The PDK used here is IHP SG13G2 with a modified .lib file: the timing, capacitance and power values were changed, while the .lef, .gds and wire RC files are unchanged. All results below are for the modified .lib, and differ from what the original PDK gives.

## config.mk

```make
export PLATFORM = ihp-sg13g2
export DESIGN_NAME = stage_execute_mdu
export DESIGN_NICKNAME = d
export VERILOG_FILES = /design/src/rtl/stage_execute_mdu.sv
export SDC_FILE = /design/constraint.sdc
export NUM_CORES = 1
export LEC_CHECK = 0
export ABC_CLOCK_PERIOD_IN_PS = 6840
export BUFFER_PORTS_ARGS = -buffer_cell sg13g2_buf_2
export CAP_MARGIN = 10
export CELL_PAD_IN_SITES_DETAIL_PLACEMENT = 0
export CELL_PAD_IN_SITES_GLOBAL_PLACEMENT = 2
export CORE_AREA = 18 18 317 320
export CTS_BUF_LIST = sg13g2_buf_16
export DETAILED_ROUTE_END_ITERATION = 8
export DIE_AREA = 0 0 335 338
export GPL_TIMING_DRIVEN = 0
export LIB_FILES = /design/modified/sg13g2_stdcell_typ_1p20V_25C.lib
export PLACE_DENSITY_LB_ADDON = 0.15
export SYNTH_ARGS = -nofsm -noshare
export SYNTH_HDL_FRONTEND = slang
export SYNTH_SLANG_ARGS = --single-unit
```

## constraint.sdc

```tcl
create_clock -name clk -period 6.84 [get_ports clk]
set_clock_uncertainty 0.15 [all_clocks]
set_input_delay 1.368 -clock clk [delete_from_list [all_inputs] [get_ports clk]]
set_output_delay 1.368 -clock clk [all_outputs]
set_load 0.01 [all_outputs]
```

## src/rtl/stage_execute_mdu.sv

```systemverilog
// rtl/stage_execute_mdu.sv - execute stage: single-cycle ALU plus optional iterative multiply/divide unit
// Build with EX_MDU_EN defined to include the MDU; otherwise ex_mdu/ex_mdu_op are ignored.
module stage_execute_mdu #(
  parameter int XLEN   = 32,
  parameter int CTRL_W = 13
) (
  input  logic              clk,
  input  logic              reset,
  input  logic              ex_valid,
  input  logic [XLEN-1:0]   ex_pc,
  input  logic [XLEN-1:0]   ex_rdata1,
  input  logic [XLEN-1:0]   ex_rdata2,
  input  logic [XLEN-1:0]   ex_imm,
  input  logic              ex_use_pc0,
  input  logic              ex_use_pc1,
  input  logic              ex_use_imm,
  input  logic              ex_sub_sra,
  input  logic              ex_jmp,
  input  logic              ex_br,
  input  logic [3:0]        ex_op,
  input  logic              ex_mdu,
  input  logic [2:0]        ex_mdu_op,
  input  logic [CTRL_W-1:0] ex_ctrl,
  input  logic              ex_flush,
  input  logic              mem_stall,
  output logic              ex_stall,
  output logic              ex_busy,
  output logic              mem_valid,
  output logic [XLEN-1:0]   mem_pc,
  output logic [XLEN-1:0]   mem_data0,
  output logic [XLEN-1:0]   mem_data1,
  output logic [CTRL_W-1:0] mem_ctrl
);

  localparam int LOGX = $clog2(XLEN);

  localparam logic [3:0] OP_NOP  = 4'd0;
  localparam logic [3:0] OP_ADD  = 4'd1;
  localparam logic [3:0] OP_AND  = 4'd2;
  localparam logic [3:0] OP_OR   = 4'd3;
  localparam logic [3:0] OP_XOR  = 4'd4;
  localparam logic [3:0] OP_SEQ  = 4'd5;
  localparam logic [3:0] OP_SLT  = 4'd6;
  localparam logic [3:0] OP_SLTU = 4'd7;
  localparam logic [3:0] OP_SL   = 4'd8;
  localparam logic [3:0] OP_SR   = 4'd9;

  logic [XLEN-1:0]        op1, op2, addend, alu_res, data1_d, data0_d;
  logic signed [XLEN-1:0] sra_res;
  logic [LOGX-1:0]        shamt;
  logic                   valid_d;

  logic              mem_valid_q;
  logic [XLEN-1:0]   mem_pc_q, mem_data0_q, mem_data1_q;
  logic [CTRL_W-1:0] mem_ctrl_q;

  always_comb begin
    op1     = ex_use_pc0 ? ex_pc : ex_rdata1;
    op2     = ex_jmp ? XLEN'(4) : (ex_use_imm ? ex_imm : ex_rdata2);
    shamt   = op2[LOGX-1:0];
    addend  = ex_sub_sra ? (~op2 + XLEN'(1)) : op2;
    sra_res = $signed(op1) >>> shamt;
    case (ex_op)
      OP_NOP:  alu_res = '0;
      OP_ADD:  alu_res = op1 + addend;
      OP_AND:  alu_res = op1 & op2;
      OP_OR:   alu_res = op1 | op2;
      OP_XOR:  alu_res = op1 ^ op2;
      OP_SEQ:  alu_res = {{(XLEN-1){1'b0}}, op1 == op2};
      OP_SLT:  alu_res = {{(XLEN-1){1'b0}}, $signed(op1) < $signed(op2)};
      OP_SLTU: alu_res = {{(XLEN-1){1'b0}}, op1 < op2};
      OP_SL:   alu_res = op1 << shamt;
      OP_SR:   alu_res = ex_sub_sra ? sra_res : (op1 >> shamt);
      default: alu_res = '0;
    endcase
    data1_d = (ex_jmp | ex_br) ? (ex_imm + (ex_use_pc1 ? ex_pc : ex_rdata1)) : ex_rdata2;
  end

`ifdef EX_MDU_EN
  typedef enum logic [1:0] {S_IDLE, S_BUSY, S_DONE} state_e;

  state_e            state_q, state_d;
  logic [LOGX:0]     cnt_q, cnt_d;
  logic [2*XLEN-1:0] acc_q, acc_d;
  logic [XLEN-1:0]   dvs_q, dvs_d;
  logic [2:0]        op_q, op_d;
  logic              neg_q, neg_d, dvz_q, dvz_d;

  logic              sa, sb, a_neg, b_neg, div_ge, mdu_done;
  logic [XLEN-1:0]   a_mag, b_mag, rem_step, quo_fix, rem_fix, mdu_res;
  logic [XLEN:0]     mul_sum, div_sh;
  logic [2*XLEN-1:0] prod;

  // Signedness per op: MUL/MULH/DIV/REM signed, MULHSU signed*unsigned, rest unsigned.
  assign sa    = ex_mdu_op[2] ? ~ex_mdu_op[0] : (ex_mdu_op[1:0] != 2'b11);
  assign sb    = ex_mdu_op[2] ? ~ex_mdu_op[0] : ~ex_mdu_op[1];
  assign a_neg = sa & op1[XLEN-1];
  assign b_neg = sb & op2[XLEN-1];
  assign a_mag = a_neg ? -op1 : op1;
  assign b_mag = b_neg ? -op2 : op2;

  // acc holds {product hi, multiplier} or {partial remainder, dividend/quotient}.
  assign mul_sum  = {1'b0, acc_q[2*XLEN-1:XLEN]} + (acc_q[0] ? {1'b0, dvs_q} : '0);
  assign div_sh   = acc_q[2*XLEN-1:XLEN-1];
  assign div_ge   = div_sh >= {1'b0, dvs_q};
  assign rem_step = div_ge ? (div_sh[XLEN-1:0] - dvs_q) : div_sh[XLEN-1:0];

  always_comb begin
    state_d = state_q;
    cnt_d   = cnt_q;
    acc_d   = acc_q;
    dvs_d   = dvs_q;
    op_d    = op_q;
    neg_d   = neg_q;
    dvz_d   = dvz_q;
    case (state_q)
      S_IDLE: begin
        if (ex_valid && ex_mdu) begin
          state_d = S_BUSY;
          cnt_d   = '0;
          op_d    = ex_mdu_op;
          acc_d   = {{XLEN{1'b0}}, ex_mdu_op[2] ? a_mag : b_mag};
          dvs_d   = ex_mdu_op[2] ? b_mag : a_mag;
          neg_d   = (ex_mdu_op[2] & ex_mdu_op[1]) ? a_neg : (a_neg ^ b_neg);
          dvz_d   = (op2 == '0);
        end
      end
      S_BUSY: begin
        acc_d = op_q[2] ? {rem_step, acc_q[XLEN-2:0], div_ge}
                        : {mul_sum, acc_q[XLEN-1:1]};
        if (cnt_q == (LOGX+1)'(XLEN-1)) begin
          state_d = S_DONE;
          cnt_d   = '0;
        end else begin
          cnt_d = cnt_q + (LOGX+1)'(1);
        end
      end
      S_DONE: if (!mem_stall) state_d = S_IDLE;
      default: state_d = S_IDLE;
    endcase
    if (ex_flush) begin
      state_d = S_IDLE;
      cnt_d   = '0;
    end
  end

  always_ff @(posedge clk) begin
    if (reset) begin
      state_q <= S_IDLE;
      cnt_q   <= '0;
    end else begin
      state_q <= state_d;
      cnt_q   <= cnt_d;
    end
  end

  always_ff @(posedge clk) begin
    acc_q <= acc_d;
    dvs_q <= dvs_d;
    op_q  <= op_d;
    neg_q <= neg_d;
    dvz_q <= dvz_d;
  end

  assign prod    = neg_q ? -acc_q : acc_q;
  assign quo_fix = neg_q ? -acc_q[XLEN-1:0] : acc_q[XLEN-1:0];
  assign rem_fix = neg_q ? -acc_q[2*XLEN-1:XLEN] : acc_q[2*XLEN-1:XLEN];

  always_comb begin
    case (op_q)
      3'd0:             mdu_res = prod[XLEN-1:0];
      3'd1, 3'd2, 3'd3: mdu_res = prod[2*XLEN-1:XLEN];
      3'd4, 3'd5:       mdu_res = dvz_q ? '1 : quo_fix;
      default:          mdu_res = rem_fix;
    endcase
  end

  assign mdu_done = (state_q == S_DONE);
  assign valid_d  = ex_valid & ~ex_flush & (~ex_mdu | mdu_done);
  assign data0_d  = (ex_mdu & mdu_done) ? mdu_res : alu_res;
  assign ex_stall = ex_valid & (mem_stall | (ex_mdu & ~mdu_done));
  assign ex_busy  = (state_q != S_IDLE);
`else
  logic unused_mdu;
  assign unused_mdu = ^{ex_mdu, ex_mdu_op};
  assign valid_d    = ex_valid & ~ex_flush;
  assign data0_d    = alu_res;
  assign ex_stall   = ex_valid & mem_stall;
  assign ex_busy    = 1'b0;
`endif

  always_ff @(posedge clk) begin
    if (reset) begin
      mem_valid_q <= 1'b0;
    end else if (!mem_stall) begin
      mem_valid_q <= valid_d;
    end
  end

  // Payload registers are don't-care while mem_valid is low, so they carry no reset.
  always_ff @(posedge clk) begin
    if (!mem_stall) begin
      mem_pc_q    <= ex_pc;
      mem_data0_q <= data0_d;
      mem_data1_q <= data1_d;
      mem_ctrl_q  <= ex_ctrl;
    end
  end

  assign mem_valid = mem_valid_q;
  assign mem_pc    = mem_pc_q;
  assign mem_data0 = mem_data0_q;
  assign mem_data1 = mem_data1_q;
  assign mem_ctrl  = mem_ctrl_q;

endmodule

```

## ihp-sg13g2_excerpts/config.mk

```make
# Excerpt of ihp-sg13g2/config.mk
# A value set with ?= is a default, which the design's own settings replace.
export DONT_USE_CELLS += \
sg13g2_lgcp_1 \
sg13g2_sighold \
sg13g2_slgcp_1 \
sg13g2_dfrbp_2
export IO_PLACER_V ?= Metal2
export IO_PLACER_H ?= Metal3
export MIN_ROUTING_LAYER    ?= Metal2
export MAX_ROUTING_LAYER    ?= Metal5
```

## ihp-sg13g2_excerpts/tech.lef

```lef
# Excerpt of ihp-sg13g2/lef/sg13g2_tech.lef
LAYER Metal2
  TYPE ROUTING ;
  DIRECTION VERTICAL ;
  PITCH 0.48 ;
  WIDTH 0.20 ;
END Metal2
LAYER Metal3
  TYPE ROUTING ;
  DIRECTION HORIZONTAL ;
  PITCH 0.42 ;
  WIDTH 0.20 ;
END Metal3
LAYER Metal4
  TYPE ROUTING ;
  DIRECTION VERTICAL ;
  PITCH 0.48 ;
  WIDTH 0.20 ;
END Metal4
LAYER Metal5
  TYPE ROUTING ;
  DIRECTION HORIZONTAL ;
  PITCH 0.42 ;
  WIDTH 0.20 ;
END Metal5
# Excerpt of ihp-sg13g2/lef/sg13g2_stdcell.lef
SITE CoreSite
  CLASS CORE ;
  SIZE 0.48 BY 3.78 ;
END CoreSite
```

## ihp-sg13g2_excerpts/setRC.tcl

```tcl
# Excerpt of ihp-sg13g2/setRC.tcl
# kohm/um and pF/um, for estimates until the routed wires are extracted.
set_layer_rc -layer Metal2 -resistance 2.53519E-03 -capacitance 1.69121E-04
set_layer_rc -layer Metal3 -resistance 1.54329E-03 -capacitance 1.82832E-04
set_layer_rc -layer Metal4 -resistance 6.31424E-04 -capacitance 1.66454E-04
set_layer_rc -layer Metal5 -resistance 6.84051E-04 -capacitance 8.57431E-05
set_wire_rc -signal -resistance 2.07259E-03 -capacitance 1.73072E-04
set_wire_rc -clock -resistance 2.48603E-03 -capacitance 1.44812E-04
```

## ihp-sg13g2_excerpts/modified/cells.lib

```liberty
/* modified .lib: these are not the original PDK's values */
/* An excerpt, not the whole library; the values are the modified ones that the flow read. It holds,
   for a selection of cell families, the type with the most instances after synthesis of the first
   run. Some cells of the worst setup path after layout of the first run are included. Some of that
   path's arcs have their delay table, with only the index points near the path's slews and loads.
   Of an arc's conditions, only those that set its delay on the path are kept. Further tables are
   examples, with their first few index points only. Everything else is left out. */
/* /design/modified/sg13g2_stdcell_typ_1p20V_25C.lib (modified) */
library (sg13g2_stdcell_typ_1p20V_25C) {
  delay_model : table_lookup;
  capacitive_load_unit (1,pf);
  leakage_power_unit : "1pW";
  time_unit : "1ns";
  voltage_unit : "1V";
  nom_voltage : 1.2;
  power_lut_template (POWER_7x7ds1) {
    variable_1 : input_transition_time;
    variable_2 : total_output_net_capacitance;
  }
  lu_table_template (TIMING_DELAY_7x7ds1) {
    variable_1 : input_net_transition;
    variable_2 : total_output_net_capacitance;
  }
  power_lut_template (passive_POWER_7x1ds1) {
    variable_1 : input_transition_time;
  }
  cell (sg13g2_a21oi_1) {
    area : 9.072;
    cell_leakage_power : 317.101;
    pin (Y) {
      direction : "output";
      function : "!((A1*A2)+B1)";
    }
    pin (A1) {
      direction : "input";
      capacitance : 0.00247141;
    }
    pin (A2) {
      direction : "input";
      capacitance : 0.00250058;
    }
    pin (B1) {
      direction : "input";
      capacitance : 0.0023602;
    }
  }
  cell (sg13g2_a221oi_1) {
    area : 14.5152;
    pin (Y) {
      direction : "output";
      function : "!((A1*A2)+(B1*B2)+C1)";
      timing () {
        related_pin : "B1";
        timing_sense : negative_unate;
        timing_type : combinational;
        when : "(A1 * !A2 * B2 * !C1)";
        cell_fall (TIMING_DELAY_7x7ds1) {
          index_1 ("0.0966, 0.174, 0.3294");
          index_2 ("0.001, 0.0234");
          values ( \
            "0.0818693, 0.193839", \
            "0.103148, 0.233433", \
            "0.132787, 0.29651" \
          );
        }
      }
    }
    pin (A1) {
      direction : "input";
      capacitance : 0.00243257;
    }
    pin (A2) {
      direction : "input";
      capacitance : 0.00246203;
    }
    pin (B1) {
      direction : "input";
      capacitance : 0.00239811;
    }
    pin (B2) {
      direction : "input";
      capacitance : 0.00247688;
    }
    pin (C1) {
      direction : "input";
      capacitance : 0.00234184;
    }
  }
  cell (sg13g2_and2_1) {
    area : 9.072;
    cell_leakage_power : 361.914;
    pin (X) {
      direction : "output";
      function : "(A*B)";
      timing () {
        related_pin : "B";
        timing_sense : positive_unate;
        timing_type : combinational;
        cell_rise (TIMING_DELAY_7x7ds1) {
          index_1 ("0.0966, 0.174, 0.3294, 0.6408");
          index_2 ("0.001, 0.0234");
          values ( \
            "0.116031, 0.195412", \
            "0.14006, 0.220807", \
            "0.174721, 0.258345", \
            "0.22218, 0.314624" \
          );
        }
      }
    }
    pin (A) {
      direction : "input";
      capacitance : 0.00203405;
    }
    pin (B) {
      direction : "input";
      capacitance : 0.0020289;
    }
  }
  cell (sg13g2_buf_1) {
    area : 7.2576;
    cell_leakage_power : 208.499;
    pin (X) {
      direction : "output";
      function : "A";
    }
    pin (A) {
      direction : "input";
      capacitance : 0.002535;
    }
  }
  cell (sg13g2_buf_16) {
    area : 45.36;
    pin (X) {
      direction : "output";
      function : "A";
      timing () {
        related_pin : "A";
        timing_sense : positive_unate;
        timing_type : combinational;
        cell_fall (TIMING_DELAY_7x7ds1) {
          index_1 ("0.0186, 0.0966, 0.174");
          index_2 ("0.001, 0.3744, 0.624");
          values ( \
            "0.122458, 0.251346, 0.320705", \
            "0.194305, 0.325703, 0.394891", \
            "0.242007, 0.377367, 0.446788" \
          );
        }
      }
    }
    pin (A) {
      direction : "input";
      capacitance : 0.0190959;
    }
  }
  cell (sg13g2_dfrbpq_1) {
    area : 48.9888;
    cell_leakage_power : 816.826;
    pin (Q) {
      direction : "output";
      function : "IQ";
      timing () {
        related_pin : "CLK";
        timing_sense : non_unate;
        timing_type : rising_edge;
        cell_rise (TIMING_DELAY_7x7ds1) {
          index_1 ("0.0186, 0.0966, 0.174");
          index_2 ("0.001, 0.0234, 0.039");
          values ( \
            "0.203206, 0.288023, 0.344334", \
            "0.252048, 0.337613, 0.394074", \
            "0.285418, 0.370825, 0.427272" \
          );
        }
      }
    }
    pin (CLK) {
      direction : "input";
      capacitance : 0.00288047;
      internal_power () {
        rise_power (passive_POWER_7x1ds1) {
          index_1 ("0.0186, 0.0966, 0.174");
          values ( \
            "0.0118201, 0.0114067, 0.011435" \
          );
        }
      }
    }
    pin (D) {
      direction : "input";
      capacitance : 0.0014764;
    }
    pin (RESET_B) {
      direction : "input";
      capacitance : 0.00529013;
    }
    ff (IQ,IQN) {
      clear : "RESET_B'";
      clocked_on : "CLK";
      next_state : "D";
    }
  }
  cell (sg13g2_inv_1) {
    area : 5.4432;
    cell_leakage_power : 143.647;
    pin (Y) {
      direction : "output";
      function : "!(A)";
      timing () {
        related_pin : "A";
        timing_sense : negative_unate;
        timing_type : combinational;
        cell_rise (TIMING_DELAY_7x7ds1) {
          index_1 ("0.0186, 0.0966");
          index_2 ("0.001, 0.0234, 0.039");
          values ( \
            "0.0320809, 0.132439, 0.199894", \
            "0.0621401, 0.198711, 0.268854" \
          );
        }
      }
    }
    pin (A) {
      direction : "input";
      capacitance : 0.00263805;
    }
  }
  cell (sg13g2_mux2_1) {
    area : 18.144;
    cell_leakage_power : 546.873;
    pin (X) {
      direction : "output";
      function : "(!S*A0)+(S*A1)";
    }
    pin (A0) {
      direction : "input";
      capacitance : 0.00308641;
    }
    pin (A1) {
      direction : "input";
      capacitance : 0.00320192;
    }
    pin (S) {
      direction : "input";
      capacitance : 0.00560584;
    }
  }
  cell (sg13g2_mux2_2) {
    area : 19.9584;
    pin (X) {
      direction : "output";
      function : "(!S*A0)+(S*A1)";
      timing () {
        related_pin : "S";
        timing_sense : negative_unate;
        timing_type : combinational;
        when : "(A0 * !A1)";
        cell_rise (TIMING_DELAY_7x7ds1) {
          index_1 ("0.0186, 0.0966");
          index_2 ("0.0468, 0.078, 0.1296");
          values ( \
            "0.351039, 0.426412, 0.549432", \
            "0.408326, 0.48378, 0.606857" \
          );
        }
      }
    }
    pin (A0) {
      direction : "input";
      capacitance : 0.00307701;
    }
    pin (A1) {
      direction : "input";
      capacitance : 0.00319155;
    }
    pin (S) {
      direction : "input";
      capacitance : 0.00559682;
    }
  }
  cell (sg13g2_nand2_1) {
    area : 7.2576;
    cell_leakage_power : 180.365;
    pin (Y) {
      direction : "output";
      function : "!(A*B)";
      internal_power () {
        related_pin : "B";
        rise_power (POWER_7x7ds1) {
          index_1 ("0.0186, 0.0966, 0.174");
          index_2 ("0.001, 0.0234, 0.039");
          values ( \
            "0.00333758, 0.00359002, 0.00354779", \
            "0.00307656, 0.0033571, 0.003366", \
            "0.00327562, 0.00325159, 0.00331508" \
          );
        }
      }
    }
    pin (A) {
      direction : "input";
      capacitance : 0.00239532;
    }
    pin (B) {
      direction : "input";
      capacitance : 0.00247184;
    }
  }
  cell (sg13g2_nand4_1) {
    area : 10.8864;
    pin (Y) {
      direction : "output";
      function : "!(A*B*C*D)";
      timing () {
        related_pin : "B";
        timing_sense : negative_unate;
        timing_type : combinational;
        cell_fall (TIMING_DELAY_7x7ds1) {
          index_1 ("0.3294, 0.6408");
          index_2 ("0.001, 0.0234");
          values ( \
            "0.21183, 0.546574", \
            "0.26768, 0.683152" \
          );
        }
      }
    }
    pin (A) {
      direction : "input";
      capacitance : 0.00238295;
    }
    pin (B) {
      direction : "input";
      capacitance : 0.00249858;
    }
    pin (C) {
      direction : "input";
      capacitance : 0.00251413;
    }
    pin (D) {
      direction : "input";
      capacitance : 0.00248945;
    }
  }
  cell (sg13g2_nor2_1) {
    area : 7.2576;
    cell_leakage_power : 121.898;
    pin (Y) {
      direction : "output";
      function : "!(A+B)";
    }
    pin (A) {
      direction : "input";
      capacitance : 0.00340556;
    }
    pin (B) {
      direction : "input";
      capacitance : 0.00326935;
    }
  }
  cell (sg13g2_nor3_2) {
    area : 16.3296;
    pin (Y) {
      direction : "output";
      function : "!(A+B+C)";
      timing () {
        related_pin : "C";
        timing_sense : negative_unate;
        timing_type : combinational;
        cell_rise (TIMING_DELAY_7x7ds1) {
          index_1 ("0.0966, 0.174, 0.3294, 0.6408");
          index_2 ("0.001, 0.0468");
          values ( \
            "0.0889951, 0.362034", \
            "0.107253, 0.401213", \
            "0.132337, 0.477194", \
            "0.168586, 0.601482" \
          );
        }
      }
    }
    pin (A) {
      direction : "input";
      capacitance : 0.00645085;
    }
    pin (B) {
      direction : "input";
      capacitance : 0.00644202;
    }
    pin (C) {
      direction : "input";
      capacitance : 0.00624047;
    }
  }
  cell (sg13g2_o21ai_1) {
    area : 9.072;
    cell_leakage_power : 231.751;
    pin (Y) {
      direction : "output";
      function : "!((A1+A2)*B1)";
      timing () {
        related_pin : "A1";
        timing_sense : negative_unate;
        timing_type : combinational;
        cell_rise (TIMING_DELAY_7x7ds1) {
          index_1 ("0.0186, 0.0966, 0.174");
          index_2 ("0.001, 0.0234, 0.039");
          values ( \
            "0.122988, 0.411474, 0.609011", \
            "0.175441, 0.471099, 0.669156", \
            "0.209547, 0.522128, 0.72091" \
          );
        }
      }
      internal_power () {
        related_pin : "B1";
        rise_power (POWER_7x7ds1) {
          index_1 ("0.0186, 0.0966");
          index_2 ("0.001, 0.0234");
          values ( \
            "0.0024166, 0.00314943", \
            "0.00219775, 0.00281263" \
          );
        }
      }
    }
    pin (A1) {
      direction : "input";
      capacitance : 0.00357384;
    }
    pin (A2) {
      direction : "input";
      capacitance : 0.00354104;
    }
    pin (B1) {
      direction : "input";
      capacitance : 0.00340221;
    }
  }
  cell (sg13g2_or2_1) {
    area : 9.072;
    cell_leakage_power : 168.896;
    pin (X) {
      direction : "output";
      function : "(A+B)";
      timing () {
        related_pin : "A";
        timing_sense : positive_unate;
        timing_type : combinational;
        cell_rise (TIMING_DELAY_7x7ds1) {
          index_1 ("0.0186, 0.0966");
          index_2 ("0.001, 0.0234");
          values ( \
            "0.105406, 0.228778", \
            "0.174902, 0.299252" \
          );
        }
      }
    }
    pin (A) {
      direction : "input";
      capacitance : 0.00251812;
    }
    pin (B) {
      direction : "input";
      capacitance : 0.00234306;
    }
  }
  cell (sg13g2_tiehi) {
    area : 7.2576;
    cell_leakage_power : 170.134;
    pin (L_HI) {
      direction : "output";
      function : "1";
    }
  }
  cell (sg13g2_xnor2_1) {
    area : 14.5152;
    cell_leakage_power : 397.325;
    pin (Y) {
      direction : "output";
      function : "!(A^B)";
      timing () {
        related_pin : "B";
        timing_sense : non_unate;
        timing_type : combinational;
        cell_rise (TIMING_DELAY_7x7ds1) {
          index_1 ("0.174, 0.3294, 0.6408");
          index_2 ("0.039, 0.0648, 0.108");
          values ( \
            "0.434059, 0.622981, 0.939018", \
            "0.520962, 0.715201, 1.03169", \
            "0.665865, 0.885923, 1.21842" \
          );
        }
      }
    }
    pin (A) {
      direction : "input";
      capacitance : 0.00511583;
    }
    pin (B) {
      direction : "input";
      capacitance : 0.00463036;
    }
  }
}
```

(results with the modified .lib)
---- Word-level counts from Yosys, hierarchy flattened ----
Index checks and enable logic that the tools add are counted.
storage, ports and cells
  input port bits ......................... 160
  logic and storage cells ................. 39
  flip-flop bits (word level) ............. 110
  output and inout port bits .............. 112
cells by class
  add/subtract/negate cells ............... 3
  shifts and indexed selects .............. 3
  bitwise gates (word level) .............. 8
  multiplexer cells ....................... 8
  $lt $le $gt $ge ......................... 2
  equality and inequality tests ........... 10
operators by type and width
  kind                                                             count
  32-bit case mux with 9 select lines                              1
  32-bit 2-to-1 mux                                                7
  32-bit adder                                                     2
  32-bit < comparator                                              2
  32-bit by 1-bit adder with 32-bit output, second input constant  1
  32-bit AND                                                       1
  32-bit == test                                                   1
  32-bit NOT                                                       1
  32-bit bitwise OR                                                1
  32-bit by 5-bit left shift with 32-bit output                    1
  32-bit by 5-bit >> shifter with 32-bit output                    1
  32-bit by 5-bit >>> shifter with 32-bit output                   1
  32-bit bitwise XOR                                               1
  4-bit by 3-bit == test with 1-bit output, second input constant  4
  4-bit by 2-bit == test with 1-bit output, second input constant  2
  4-bit == test, second input constant                             2
  4-bit by 1-bit == test with 1-bit output, second input constant  1
  1-bit AND                                                        2
  1-bit NOT                                                        1
  1-bit bitwise OR                                                 1

---- Logic depth before layout (Yosys ltp) ----
Gate-level depths: netlist of the first run.
  word-level depth ........................ 7
  gate-level depth with buffers ........... 32
  depth with buffers taken out ............ 25

---- Least setup slack after synthesis of the first run ----
Ideal clock, no wire load.
  kind .................................... input -> register
  start point ............................. input port ex_use_imm
  end point ............................... register mem_data0_q[31], in the netlist mem_data0[31]
  cell stages on the path ................. 32
  data required time ...................... 6.498 ns
  setup time .............................. 0.192 ns
  path buffers ............................ 7
  arrival ................................. 6.383 ns
  path slack .............................. 0.115 ns
  path through ............................ buf_16 > buf_16 > mux2_1 > nand2_1 > buf_8 > and3_1 > buf_4 > nand2_2 > buf_4 > mux2_1 > or4_1 > o21ai_1 > nand3_1 > a221oi_1 > buf_2 > nor2_1 > o21ai_1 > a22oi_1 > a21oi_2 > o21ai_1 > nor2_1 > nor3_2 > o21ai_1 > nand2_2 > a221oi_1 > buf_8 > nand2_1 > a21o_2 > nor3_2 > a221oi_1 > xor2_1 > o21ai_1
on the way
  word-level cells in the longest chain between the ends .. 7
  elaborated cells on any way between the ends .. 14
  classes of those cells .................. add/sub (2); shift (3); mux (5); bitwise (4)
RTL lines
  element                                   RTL line  text
  start: declaration                        16        input logic ex_use_imm,
  32-bit 2-to-1 mux * (2 in a row)          59        op2 = ex_jmp ? XLEN'(4) : (ex_use_imm ? ex_imm : ex_rdata2);
  32-bit NOT                                61        addend = ex_sub_sra ? (~op2 + XLEN'(1)) : op2;
  32-bit by 1-bit adder with 32-bit output  61
  32-bit 2-to-1 mux                         61
  32-bit adder                              65        OP_ADD: alu_res = op1 + addend;
  32-bit case mux with 9 select lines *     63        case (ex_op)
  end signal: assignment                    204       mem_data0_q <= data0_d;
  end: declaration                          54        logic [XLEN-1:0] mem_pc_q, mem_data0_q, mem_data1_q;
Mark *: on every way between the ends. The rest lies on a longest branch, timed or not.
A chain may end at the register's enable or synchronous reset.

---- Worst setup path in the final report of the first run ----
  start point ............................. input port ex_use_imm
  end point ............................... register mem_data0_q[0], in the netlist mem_data0[0]
The elaborated chain is that of the path after synthesis.

---- Use of the excerpt's cells after synthesis of the first run ----
cells by type
  cell type                      count  area (sq um)
  o21ai_1                        323    2930.3
  nand2_1                        322    2336.9
  nor2_1                         271    1966.8
  a21oi_1                        240    2177.3
  buf_1                          183    1328.1
  mux2_1                         128    2322.4
  xnor2_1                        127    1843.4
  dfrbpq_1                       110    5388.8
  a221oi_1                       62     899.9
  inv_1                          47     255.8
  and2_1                         36     326.6
  or2_1                          35     317.5
  nand4_1                        18     196.0
  mux2_2                         15     299.4
  nor3_2                         7      114.3
  buf_16                         2      90.7
  tiehi                          1      7.3
  types not in the excerpt (30)  539    6492.6
  total                          2466   29294.2

---- Slew, load and delay along the final worst setup path of the first run ----
Loads are pin plus wire capacitance. Wire resistance can move a delay away from a plain table lookup.
launch
  kind .................................... input -> register
  arrival at the input port ............... 1.3680 ns
arc by arc
  cell type  pins      edge in and out  wire delay to the input (ns)  input slew (ns)  output load (pF)  cell delay (ns)
  buf_16     A to X    fall to fall     0.0003                        0.0006           0.0684            0.1284
  mux2_2     S to X    fall to rise     0.0025                        0.0530           0.0494            0.3815
  and2_1     B to X    rise to rise     0.0014                        0.1929           0.0054            0.1602
  buf_4      A to X    rise to rise     0.0000                        0.0440           0.0442            0.2322
  buf_1      A to X    rise to rise     0.0005                        0.1149           0.0291            0.3299
  buf_2      A to X    rise to rise     0.0001                        0.2420           0.0639            0.4483
  buf_1      A to X    rise to rise     0.0013                        0.2670           0.0133            0.3082
  buf_1      A to X    rise to rise     0.0001                        0.1308           0.0450            0.4245
  buf_1      A to X    rise to rise     0.0001                        0.3651           0.0227            0.3990
  buf_1      A to X    rise to rise     0.0006                        0.1994           0.0406            0.4340
  buf_1      A to X    rise to rise     0.0005                        0.3314           0.0290            0.4238
  buf_2      A to X    rise to rise     0.0001                        0.2440           0.0714            0.4694
  xnor2_1    B to Y    rise to rise     0.0011                        0.2957           0.0395            0.5055
  nand4_1    B to Y    rise to fall     0.0010                        0.4646           0.0072            0.3380
  nor3_2     C to Y    fall to rise     0.0001                        0.2539           0.0292            0.3164
  a221oi_1   B1 to Y   rise to fall     0.0011                        0.3034           0.0115            0.2016
  nand2b_1   A_N to Y  fall to fall     0.0002                        0.1943           0.0058            0.2074
  nand4_1    A to Y    fall to rise     0.0001                        0.0804           0.0035            0.0835
end of the path
  arrival ................................. 7.1712 ns
  data required time ...................... 7.0980 ns
  path slack .............................. -0.0732 ns

(results with the modified .lib)
==> key figures, run 1 <==
Power and ir drop
  – Comb power frac: 46.0%
  – Cell Pwr Density: 90.9 nW/µm²
  – Leak Pwr: 9600 nW
  – Sw power: 988 µW
  – Overall power after layout: 3.31 mW
  – Peak VDD IR: 4350 µV
  – Cell-internal power: 2.31 mW
  – Power share of the clock group: 22.2%
  – Net Sw Frac: 29.8%
  – Flop pwr share: 31.7%

Timing
  – Slew at the pin with the worst max-slew slack: 828 ps
  – Setup TNS: -73.2 ps
  – Final-report hold violation count: 0
  – Max_slew headroom: 67.0%
  – Final setup viols: 1
  – Minimum clock period: 6910 ps
  – Max-fanout violation count: 1
  – Hold slack: 251 ps
  – PnR worst setup slack: -73.2 ps
  – Final worst-path cycle share: 101%
  – Pins Over Slew Limit: 0
  – RSZ-0062 raised after global routing: yes
  – Fmax: 145 MHz

Final layout
  – ANT cells: 0
  – Share of layout cells above drive strength 1: 18.5%
  – Nets@finish: 3,268
  – Fillers: 6,062
  – Fin cells: 3,108
  – Synth-to-layout area growth: 24.3%
  – Reg area: 5390 µm²
  – Area of the multi-input gates: 20,600 µm²

Placement
  – Post-Place Cells: 2,987
  – Gpl congestion: 0.595
  – Hpwl dp: 107 mm
  – Port buffer count: 242

Logic synthesis
  – Top-count cell post-synth: o21ai_1
  – Flops & latches, synth: 110
  – Area share of and/or/nand/nor cells after synthesis: 25.7%
  – Mux contribution to synthesized area: 10.4%
  – Yosys top cell area share: 18.4%
  – Synth top area cells: dfrbpq_1, o21ai_1, nand2_1
  – Netlist cell types: 47
  – Top_reg_cell synth: dfrbpq_1
  – Post-synth top area cell: dfrbpq_1
  – Yosys warnings: 1
  – Cells after Synth: 2,466
  – XOR/XNOR share of the synthesized area: 7.63%
  – Largest family of logic cells by synthesized area: compound AO/OA/AOI/OAI gates
  – Mean Syn Cell Area: 11.9 µm²
  – Mapped Area: 29,300 µm²
  – Compound-cell area share of the yosys netlist: 26.0%
  – Post-synth top cells: o21ai_1, nand2_1, nor2_1, a21oi_1, buf_1
  – Sequential area share after synthesis: 18.4%

Clocking
  – Root Driver: buf_16
  – Clock Latency Late Sink: 580 ps
  – CTS H-tree depth: 4
  – Post-CTS Hold Fix Bufs: 0
  – Total CTS buffers: 17
  – Clock tree sinks: 110
  – CTS tree: done
  – Clock slew at reported path FFs: 70 ps
  – CTS Buffer Depth: 2

Min path
  – Hold Path Depth: 2
  – Worst Hold Endpoint: mem_valid
  – Hold path start: mem_valid
  – Worst Hold Class: reg -> reg

Global route
  – Gr usage total: 14.1%
  – Total grt overflow: 0
  – First-pass GRT wire length: 172 mm
  – Largest net degree at the start of global routing: 17
  – Vias in the first global route: 20,200
  – Initial antenna violation count: 0

Outcome
  – Failing checks: max-fanout violations, negative setup slack
  – Status: finished with violations

Critical path
  – WP data required: 7100 ps
  – Crit-path max FO: 8
  – Critical register-to-register path endpoint: mem_data1[2]
  – Worst r2r src: mem_data1[2]
  – Crit path DAT: 7170 ps
  – Element type at the critical path end: flop
  – Crit start category: input port
  – Register-to-Register Path Depth: 2
  – R2r setup slk: 5960 ps
  – Critical path type: in -> reg

Die
  – Die height: 338 µm
  – FP Rows: 79
  – Initial Util: 32.9%
  – N_taps: 0
  – Core area: 89,200 µm²
  – # IOs: 272
  – Die Area: 113,000 µm²
  – Die width: 335 µm

Detailed routing
  – DRT iter0 DRCs: 1,872
  – Wire length per cell: 40.2 µm
  – Routed wire length: 125 mm
  – Vias per cell: 6.69
  – Post-route antenna net violation count: 0
  – Drt pass-1 iters: 5
  – # DRC: 0
  – Via count: 20,800

Job
  – Max cap viols: 0
-- worst max path at each step --
stage,end,start,depth (start not counted),slack [ps]
floorplan,mem_data0[31],ex_use_imm,32,120
global placement,mem_data0[31],ex_imm[1],31,-1080
detailed placement,mem_data0[9],ex_use_pc0,27,-3300
CTS,mem_data0[31],ex_rdata2[3],32,4
global route,mem_data0[26],ex_use_imm,30,-80
finish,mem_data0[0],ex_use_imm,18,-70
-- power groups by stage --
stage | Combinational (mW) | Clock, mW | Sequential (mW)
after CTS | 1.47 | 0.743 | 1.05
after global routing | 1.62 | 0.785 | 1.05
after floorplan | 0.910 | 0 | 1.08
after global placement | 1.35 | 0 | 1.07
final | 1.52 | 0.735 | 1.05
after detailed placement | 1.40 | 0 | 1.07
-- cell usage in the layout, fill, tap and decap left out, types with 54 or more instances in the layout --
cell        n
a21oi_1   231
a221oi_1   62
a22oi_1    78
buf_1     383
buf_2     322
buf_4      58
buf_8      54
dfrbpq_1  110
mux2_1    116
nand2_1   311
nor2_1    263
o21ai_1   323
tiehi     110
xnor2_1   127
-- registers in the layout (all words and copies together), names as in the netlist --
name,cells
mem_data0,32
mem_pc,32
mem_valid,1
mem_data1,32
mem_ctrl,13
-- worst max-delay path, cell delays in order --
cell and delay (ps):
buf_16 130, mux2_2 380, and2_1 160, buf_4 230
buf_1 330, buf_2 450, buf_1 310, buf_1 420
buf_1 400, buf_1 430, buf_1 420, buf_2 470
xnor2_1 510, nand4_1 340, nor3_2 320, a221oi_1 200
nand2b_1 210, nand4_1 80
-- cell families after synthesis --
family / Yosys count
simple gates: 917
compound gates: 761
buf+inv: 368
xor+xnor: 154
mux: 154
flops: 110
other cells: 2
-- cell type report --
type,instances,share of cell area (%)
inverters,49,0.773
clock inverters,2,0.0299
clock buffers,17,2.12
multi-input cells,1986,56.7
tie cells,111,2.21
plain buffers,294,9.02
repair buffers,539,14.4
flip-flops and latches,110,14.8
-- per-stage QoR --
step | worst slack [ps] | util (%) | area (µm²)
after floorplan | 115 | - | 30100
after global placement | -1080 | 36.2 | 32300
after detailed placement | -3300 | 37.6 | 33500
after CTS | 3.65 | 40.1 | 35700
after global routing | -83.3 | 40.8 | 36400
final | -73.2 | 40.8 | 36400
-- layer usage --
metal / wire [µm] / vias up / track usage (%)
Metal5: 1210 / - / 0.226
Metal4: 11000 / 87 / 1.67
Metal3: 56600 / 1165 / 23.3
Metal2: 56000 / 9809 / 32.5
Metal1: - / 9737 / -
-- timing repair --
item,4_1_cts,5_1_grt
setup endpoints to repair,37,27
gates cloned,0,0
setup buffers,84,57
gates resized for setup,180,80
pin swaps,64,86
endpoints found under the hold margin,0,0
(Power assumes the default switching activity.)
==> run 2: changes to the inputs <==
Settings changed: BUFFER_PORTS_ARGS -buffer_cell sg13g2_buf_2 to -buffer_cell sg13g2_buf_4, SKIP_CTS_REPAIR_TIMING from default to 1.
(results with the modified .lib)
==> run 2 against run 1 <==
- the flow still finishes with violations (max-fanout violations, negative setup slack)
- setup slack lost 140 ps
- global-route usage shrank 0.13 points
- register-to-register slack is essentially flat
- first-iteration DRC count grew 1.2%
- final cell count shrank 1.6%
- maximum frequency shrank 2.0%
- sequential share of layout area shrank 0.40 points
- clock-buffer cell count is the same
- largest cell class unchanged
- highest routed layer unchanged
==> key figures, run 2 (synthesized netlist as in run 1, its figures left out) <==
Die
  – Die width: 335 µm (unchanged)
  – Core area: 89,200 µm² (unchanged)
  – N_taps: 0 (unchanged)
  – # IOs: 272 (unchanged)
  – Initial Util: 32.9% (unchanged)
  – FP Rows: 79 (unchanged)
  – Die height: 338 µm (unchanged)
  – Die Area: 113,000 µm² (unchanged)

Critical path
  – Crit path max-delay cell type: o21ai_1
  – Crit-path max FO: 8 (unchanged)
  – Crit path DAT: 7240 ps (+70 ps)
  – WP data required: 7020 ps (-80 ps)
  – R2r setup slk: 5960 ps (about the same)
  – Element type at the critical path end: flop
  – Critical register-to-register path endpoint: mem_data1[6]
  – Worst r2r src: mem_data1[6]
  – Register-to-Register Path Depth: 2 (unchanged)
  – CP max stage delay: 450 ps (-60 ps)
  – Crit start category: input port
  – Critical path type: in -> reg

Timing
  – Hold slack: 268 ps (+17.0 ps)
  – Slew at the pin with the worst max-slew slack: 839 ps (+11.5 ps)
  – Pins Over Slew Limit: 0 (unchanged)
  – Final worst-path cycle share: 103% (+2.1 points)
  – RSZ-0062 raised after global routing: yes
  – Minimum clock period: 7060 ps (+142 ps)
  – Final-report hold violation count: 0 (unchanged)
  – Max_slew headroom: 66.5% (-0.46 points)
  – Max-fanout violation count: 1 (unchanged)
  – PnR worst setup slack: -215 ps (-142 ps)
  – Fmax: 142 MHz (-2.0%)
  – Setup TNS: -714 ps (-641 ps)
  – Final setup viols: 6 (+5)

Detailed routing
  – # DRC: 0 (unchanged)
  – Detail Route Metal4 WL: 10.8 mm (-1.9%)
  – Drt pass-1 iters: 5 (unchanged)
  – Vias per cell: 6.70 (+0.15%)
  – Post-route antenna net violation count: 0 (unchanged)
  – Metal2 wire length: 56.0 mm (about the same)
  – Via count: 20,500 (-1.5%)
  – DRT iter0 DRCs: 1,894 (+1.2%)
  – Metal3 wire length: 56.3 mm (-0.43%)
  – Routed wire length: 124 mm (-0.70%)
  – Wire length per cell: 40.5 µm (+0.93%)

Global route
  – Metal3 global-route usage: 23.0% (-0.24 points)
  – First-pass GRT wire length: 169 mm (-1.6%)
  – Gr usage total: 14.0% (-0.13 points)
  – Largest net degree at the start of global routing: 17 (unchanged)
  – Grt Metal2 use: 32.6% (+0.14 points)
  – Initial antenna violation count: 1 (+1)
  – Total grt overflow: 0 (unchanged)
  – Vias in the first global route: 19,600 (-3.1%)
  – Routing usage on Metal4: 1.36% (-0.31 points)
  – GRT Max-Usage Layer: Metal2

Outcome
  – Failing checks: max-fanout violations, negative setup slack
  – Status: finished with violations

Min path
  – Hold Path Depth: 2 (unchanged)
  – Worst Hold Class: reg -> reg
  – Worst Hold Endpoint: mem_valid
  – Hold path start: mem_valid

Clocking
  – CTS Buffer Depth: 2 (unchanged)
  – Total CTS buffers: 17 (unchanged)
  – CTS tree: done
  – Clock tree sinks: 110 (unchanged)
  – Clock slew at reported path FFs: 60 ps (about the same)
  – Root Driver: buf_16
  – Clock Latency Late Sink: 550 ps (-30 ps)
  – CTS H-tree depth: 4 (unchanged)

Power and ir drop
  – Peak VDD IR: 3110 µV (-29%)
  – Leak Pwr: 9490 nW (-1.2%)
  – Cell Pwr Density: 89.9 nW/µm² (-1.1%)

Final layout
  – Fillers: 5,933 (-2.1%)
  – Nets@finish: 3,218 (-1.5%)
  – Commonest non-fill, non-tap cells in the layout: buf_1, o21ai_1, nand2_1
  – Share of layout cells above drive strength 1: 18.5% (+0.040 points)
  – ANT cells: 0 (unchanged)
  – Utilization after layout: 42.0% (+1.1 points)
  – Fin cells: 3,058 (-1.6%)
  – Synth-to-layout area growth: 27.7%
  – Commonest non-fill, non-tap cell in the layout: buf_1
  – Design area: 37,400 µm² (+2.8%)

Placement
  – Post-Place Cells: 2,987 (unchanged)
  – Port buffer count: 242 (unchanged)
  – Hpwl dp: 107 mm (+0.34%)
  – Gpl congestion: 0.592 (-0.40%)
  – Cell Area, Placed: 34,800 µm² (+3.9%)

Job
  – Max cap viols: 0 (unchanged)
[run 2: cell count changes in the layout (fill, tap and decap cells not counted), sizes merged]
| cell | previous run | this run |
|---|---|---|
| buf | 849 | 799 |
[run 2: worst max-delay path, delay by kind of cell]
family	cells	cell delay, ps
compound gates	6	1260
xor+xnor	2	310
buf+inv	6	1120
mux	1	410
simple gates	15	2760
[run 2: where the power goes]
group          total, mW  internal [mW]  switching (mW)
Clock              0.736          0.497           0.231
Sequential          1.05           1.02          0.0311
Combinational       1.57          0.850           0.721
[run 2: how the worst max path moves through the flow]
stage,end,from,slack [ps],cells past startpoint
2_1_floorplan,mem_data0[31],ex_use_imm,120,32
3_3_place_gp,mem_data0[31],ex_imm[1],-1120,31
3_5_place_dp,mem_data0[22],ex_jmp,-3320,27
4_1_cts,mem_data0[22],ex_jmp,-2690,27
5_1_grt,mem_data0[31],ex_use_imm,-560,30
6_report,mem_data0[31],ex_use_imm,-220,30
[run 2: cell type report]
cell class              count  area (µm²)  area share (%)
inverters                  49         298           0.795
multi-input cells        1986       20600            55.1
tie cells                 111         806            2.15
plain buffers             298        3350            8.95
flip-flops and latches    110        5390            14.4
clock inverters             2        10.9          0.0291
clock buffers              17         771            2.06
repair buffers            485        6170            16.5
[run 2: per-layer routing]
metal,vias up,part of all wire (%)
Metal5,-,0.65
Metal4,51,8.7
Metal3,1159,45
Metal2,9654,45
Metal1,9630,-
[run 2: per-stage QoR]
step                      worst slack [ps]  power (mW)
after floorplan                        115        1.99
after global placement               -1120        2.49
after detailed placement             -3320        2.54
after CTS                            -2690        3.27
after global routing                  -563        3.51
final                                 -215        3.36
==> run 3: changes to the inputs <==
Settings changed: ABC_CLOCK_PERIOD_IN_PS 6840 to 7730, CORE_AREA 18 18 317 320 to 18 18 305 308, DIE_AREA 0 0 335 338 to 0 0 323 326.
Clock period 6.84 ns to 7.73 ns, I/O delays scaled along.
(results with the modified .lib)
==> run 3 against run 2 <==
- the flow finishes with violations (max-fanout violations)
- sequential share of layout area increased by 0.38 points
- sequential power decreased by 11%
- die area decreased by 7.0%
- setup slack improved by 250 ps
- utilization increased by 2.3 points
- final cell count decreased by 0.95%
- critical path type unchanged
- largest cell class unchanged
==> key figures, run 3 (synthesized netlist as in run 1, its figures left out) <==
Clocking
  – Clock tree sinks: 110 (unchanged)
  – Clock Latency Late Sink: 540 ps (about the same)
  – CTS Buffer Depth: 2 (unchanged)
  – CTS H-tree depth: 4 (unchanged)
  – Clock slew at reported path FFs: 60 ps (about the same)
  – Total CTS buffers: 17 (unchanged)
  – CTS tree: done
  – Root Driver: buf_16

Detailed routing
  – Routed wire length: 122 mm (-1.7%)
  – Wire length per cell: 40.2 µm (-0.76%)
  – DRT iter0 DRCs: 2,028 (+7.1%)
  – Vias per cell: 6.76 (+0.89%)
  – Via count: 20,500 (-0.063%)
  – Post-route antenna net violation count: 0 (unchanged)
  – # DRC: 0 (unchanged)
  – Drt pass-1 iters: 6 (+1)

Power and ir drop
  – Overall power after layout: 2.94 mW (-13%)
  – Cell Pwr Density: 80.7 nW/µm² (-10%)
  – Peak VDD IR: 3270 µV (+5.1%)
  – Leak Pwr: 8420 nW (-11%)

Final layout
  – Design area: 36,400 µm² (-2.6%)
  – Fillers: 5,417 (-8.7%)
  – Synth-to-layout area growth: 24.4%
  – Utilization after layout: 44.3% (+2.3 points)
  – ANT cells: 0 (unchanged)
  – Share of layout cells above drive strength 1: 17.4% (-1.1 points)
  – Commonest non-fill, non-tap cells in the layout: o21ai_1, buf_1, nand2_1
  – Nets@finish: 3,189 (-0.90%)
  – Commonest non-fill, non-tap cell in the layout: o21ai_1

Die
  – Die height: 326 µm (-3.6%)
  – Core area: 82,300 µm² (-7.7%)
  – FP Rows: 76 (-3.8%)
  – N_taps: 0 (unchanged)
  – Die Area: 105,000 µm² (-7.0%)
  – # IOs: 272 (unchanged)
  – Die width: 323 µm (-3.6%)
  – Initial Util: 35.6% (+2.7 points)

Critical path
  – Critical path type: in -> reg
  – CP cell instances: buf_4, inv_2, buf_8, buf_8, buf_8, buf_8, buf_8, buf_4, buf_8, nand2_2, buf_1, buf_1, buf_1, buf_1, buf_1, buf_1, nor2_1, o21ai_1, o21ai_1, a221oi_1, o21ai_1, a22oi_1, o21ai_1
  – Worst path bufs/invs: 15 (+9)
  – Crit path max-delay cell type: buf_1
  – Cell family with most CP delay: buffers and inverters
  – Element type at the critical path end: flop
  – Crit start category: input port
  – WP data required: 7940 ps (+920 ps)
  – Crit-path max FO: 8 (unchanged)
  – Crit path DAT: 7900 ps (+660 ps)
  – CP max stage delay: 610 ps (+160 ps)

Timing
  – Hold slack: 259 ps (-9.21 ps)
  – Pins Over Slew Limit: 0 (unchanged)
  – Final worst-path cycle share: 99.5%
  – Max_slew headroom: 64.9% (-1.6 points)
  – Final-report hold violation count: 0 (unchanged)
  – Fmax: 130 MHz
  – Minimum clock period: 7690 ps
  – Final setup viols: 0 (-6)
  – Max-fanout violation count: 1 (unchanged)
  – PnR worst setup slack: 39.8 ps (+255 ps)
  – Slew at the pin with the worst max-slew slack: 880 ps (+40.5 ps)

Global route
  – Total grt overflow: 0 (unchanged)
  – First-pass GRT wire length: 168 mm (-0.68%)
  – Vias in the first global route: 19,800 (+1.0%)
  – Gr usage total: 14.8% (+0.79 points)
  – Largest net degree at the start of global routing: 17 (unchanged)
  – Initial antenna violation count: 0 (-1)

Placement
  – Gpl congestion: 0.595 (+0.42%)
  – Port buffer count: 242 (unchanged)
  – Setup slack at placement: -2570 ps (+746 ps)
  – Hpwl dp: 105 mm (-1.9%)
  – Cell Area, Placed: 34,800 µm² (unchanged)

Outcome
  – Failing checks: max-fanout violations
  – Status: finished with violations

Job
  – Max cap viols: 0 (unchanged)

Min path
  – Worst Hold Class: reg -> reg
run 3: cell type report:
type	count	area, µm²	share of cell area, %
multi-input combinational	1986	20500	56.3
timing repair buffer	449	5490	15.1
sequential	110	5390	14.8
buffer	305	3190	8.74
tie	111	806	2.21
clock buffer	17	771	2.12
inverter	49	270	0.742
clock inverter	2	10.9	0.0299
run 3: report_power, final:
part | switching (mW) | internal [mW]
Clock | 0.208 | 0.439
Sequential | 0.0275 | 0.906
Combinational | 0.630 | 0.722
Total | 0.865 | 2.07
run 3: final timing paths:
path	from	endpoint	slack (ps)	cells past startpoint
worst min register to register	mem_valid	mem_valid	260	2
worst max register to register	mem_data1[31]	mem_data1[31]	6830	2
worst max-delay path	ex_jmp	mem_data0[29]	40	23
worst min-delay path	mem_valid	mem_valid	260	2
run 3: per-stage QoR:
step                      TNS, ps  cells
after floorplan                 0   2575
after detailed placement   -72090   2987
after global placement       -739   2817
final                           0   3029
after CTS                  -50930   3006
after global routing        -28.4   3029
run 3: layer usage:
metal   track usage (%)  routed length, µm  vias to the layer above  share of wire [%]
Metal5            0.220               1100                        -               0.91
Metal4             1.79              11000                       84                9.0
Metal3             24.6              55100                     1178                 45
Metal2             33.5              54600                     9651                 45
Metal1                -                  -                     9568                  -
run 3: worst register-to-register path: stages, from the launching register on:
cell and delay (ps):
dfrbpq_1 290, nand2_1 110, o21ai_1 140
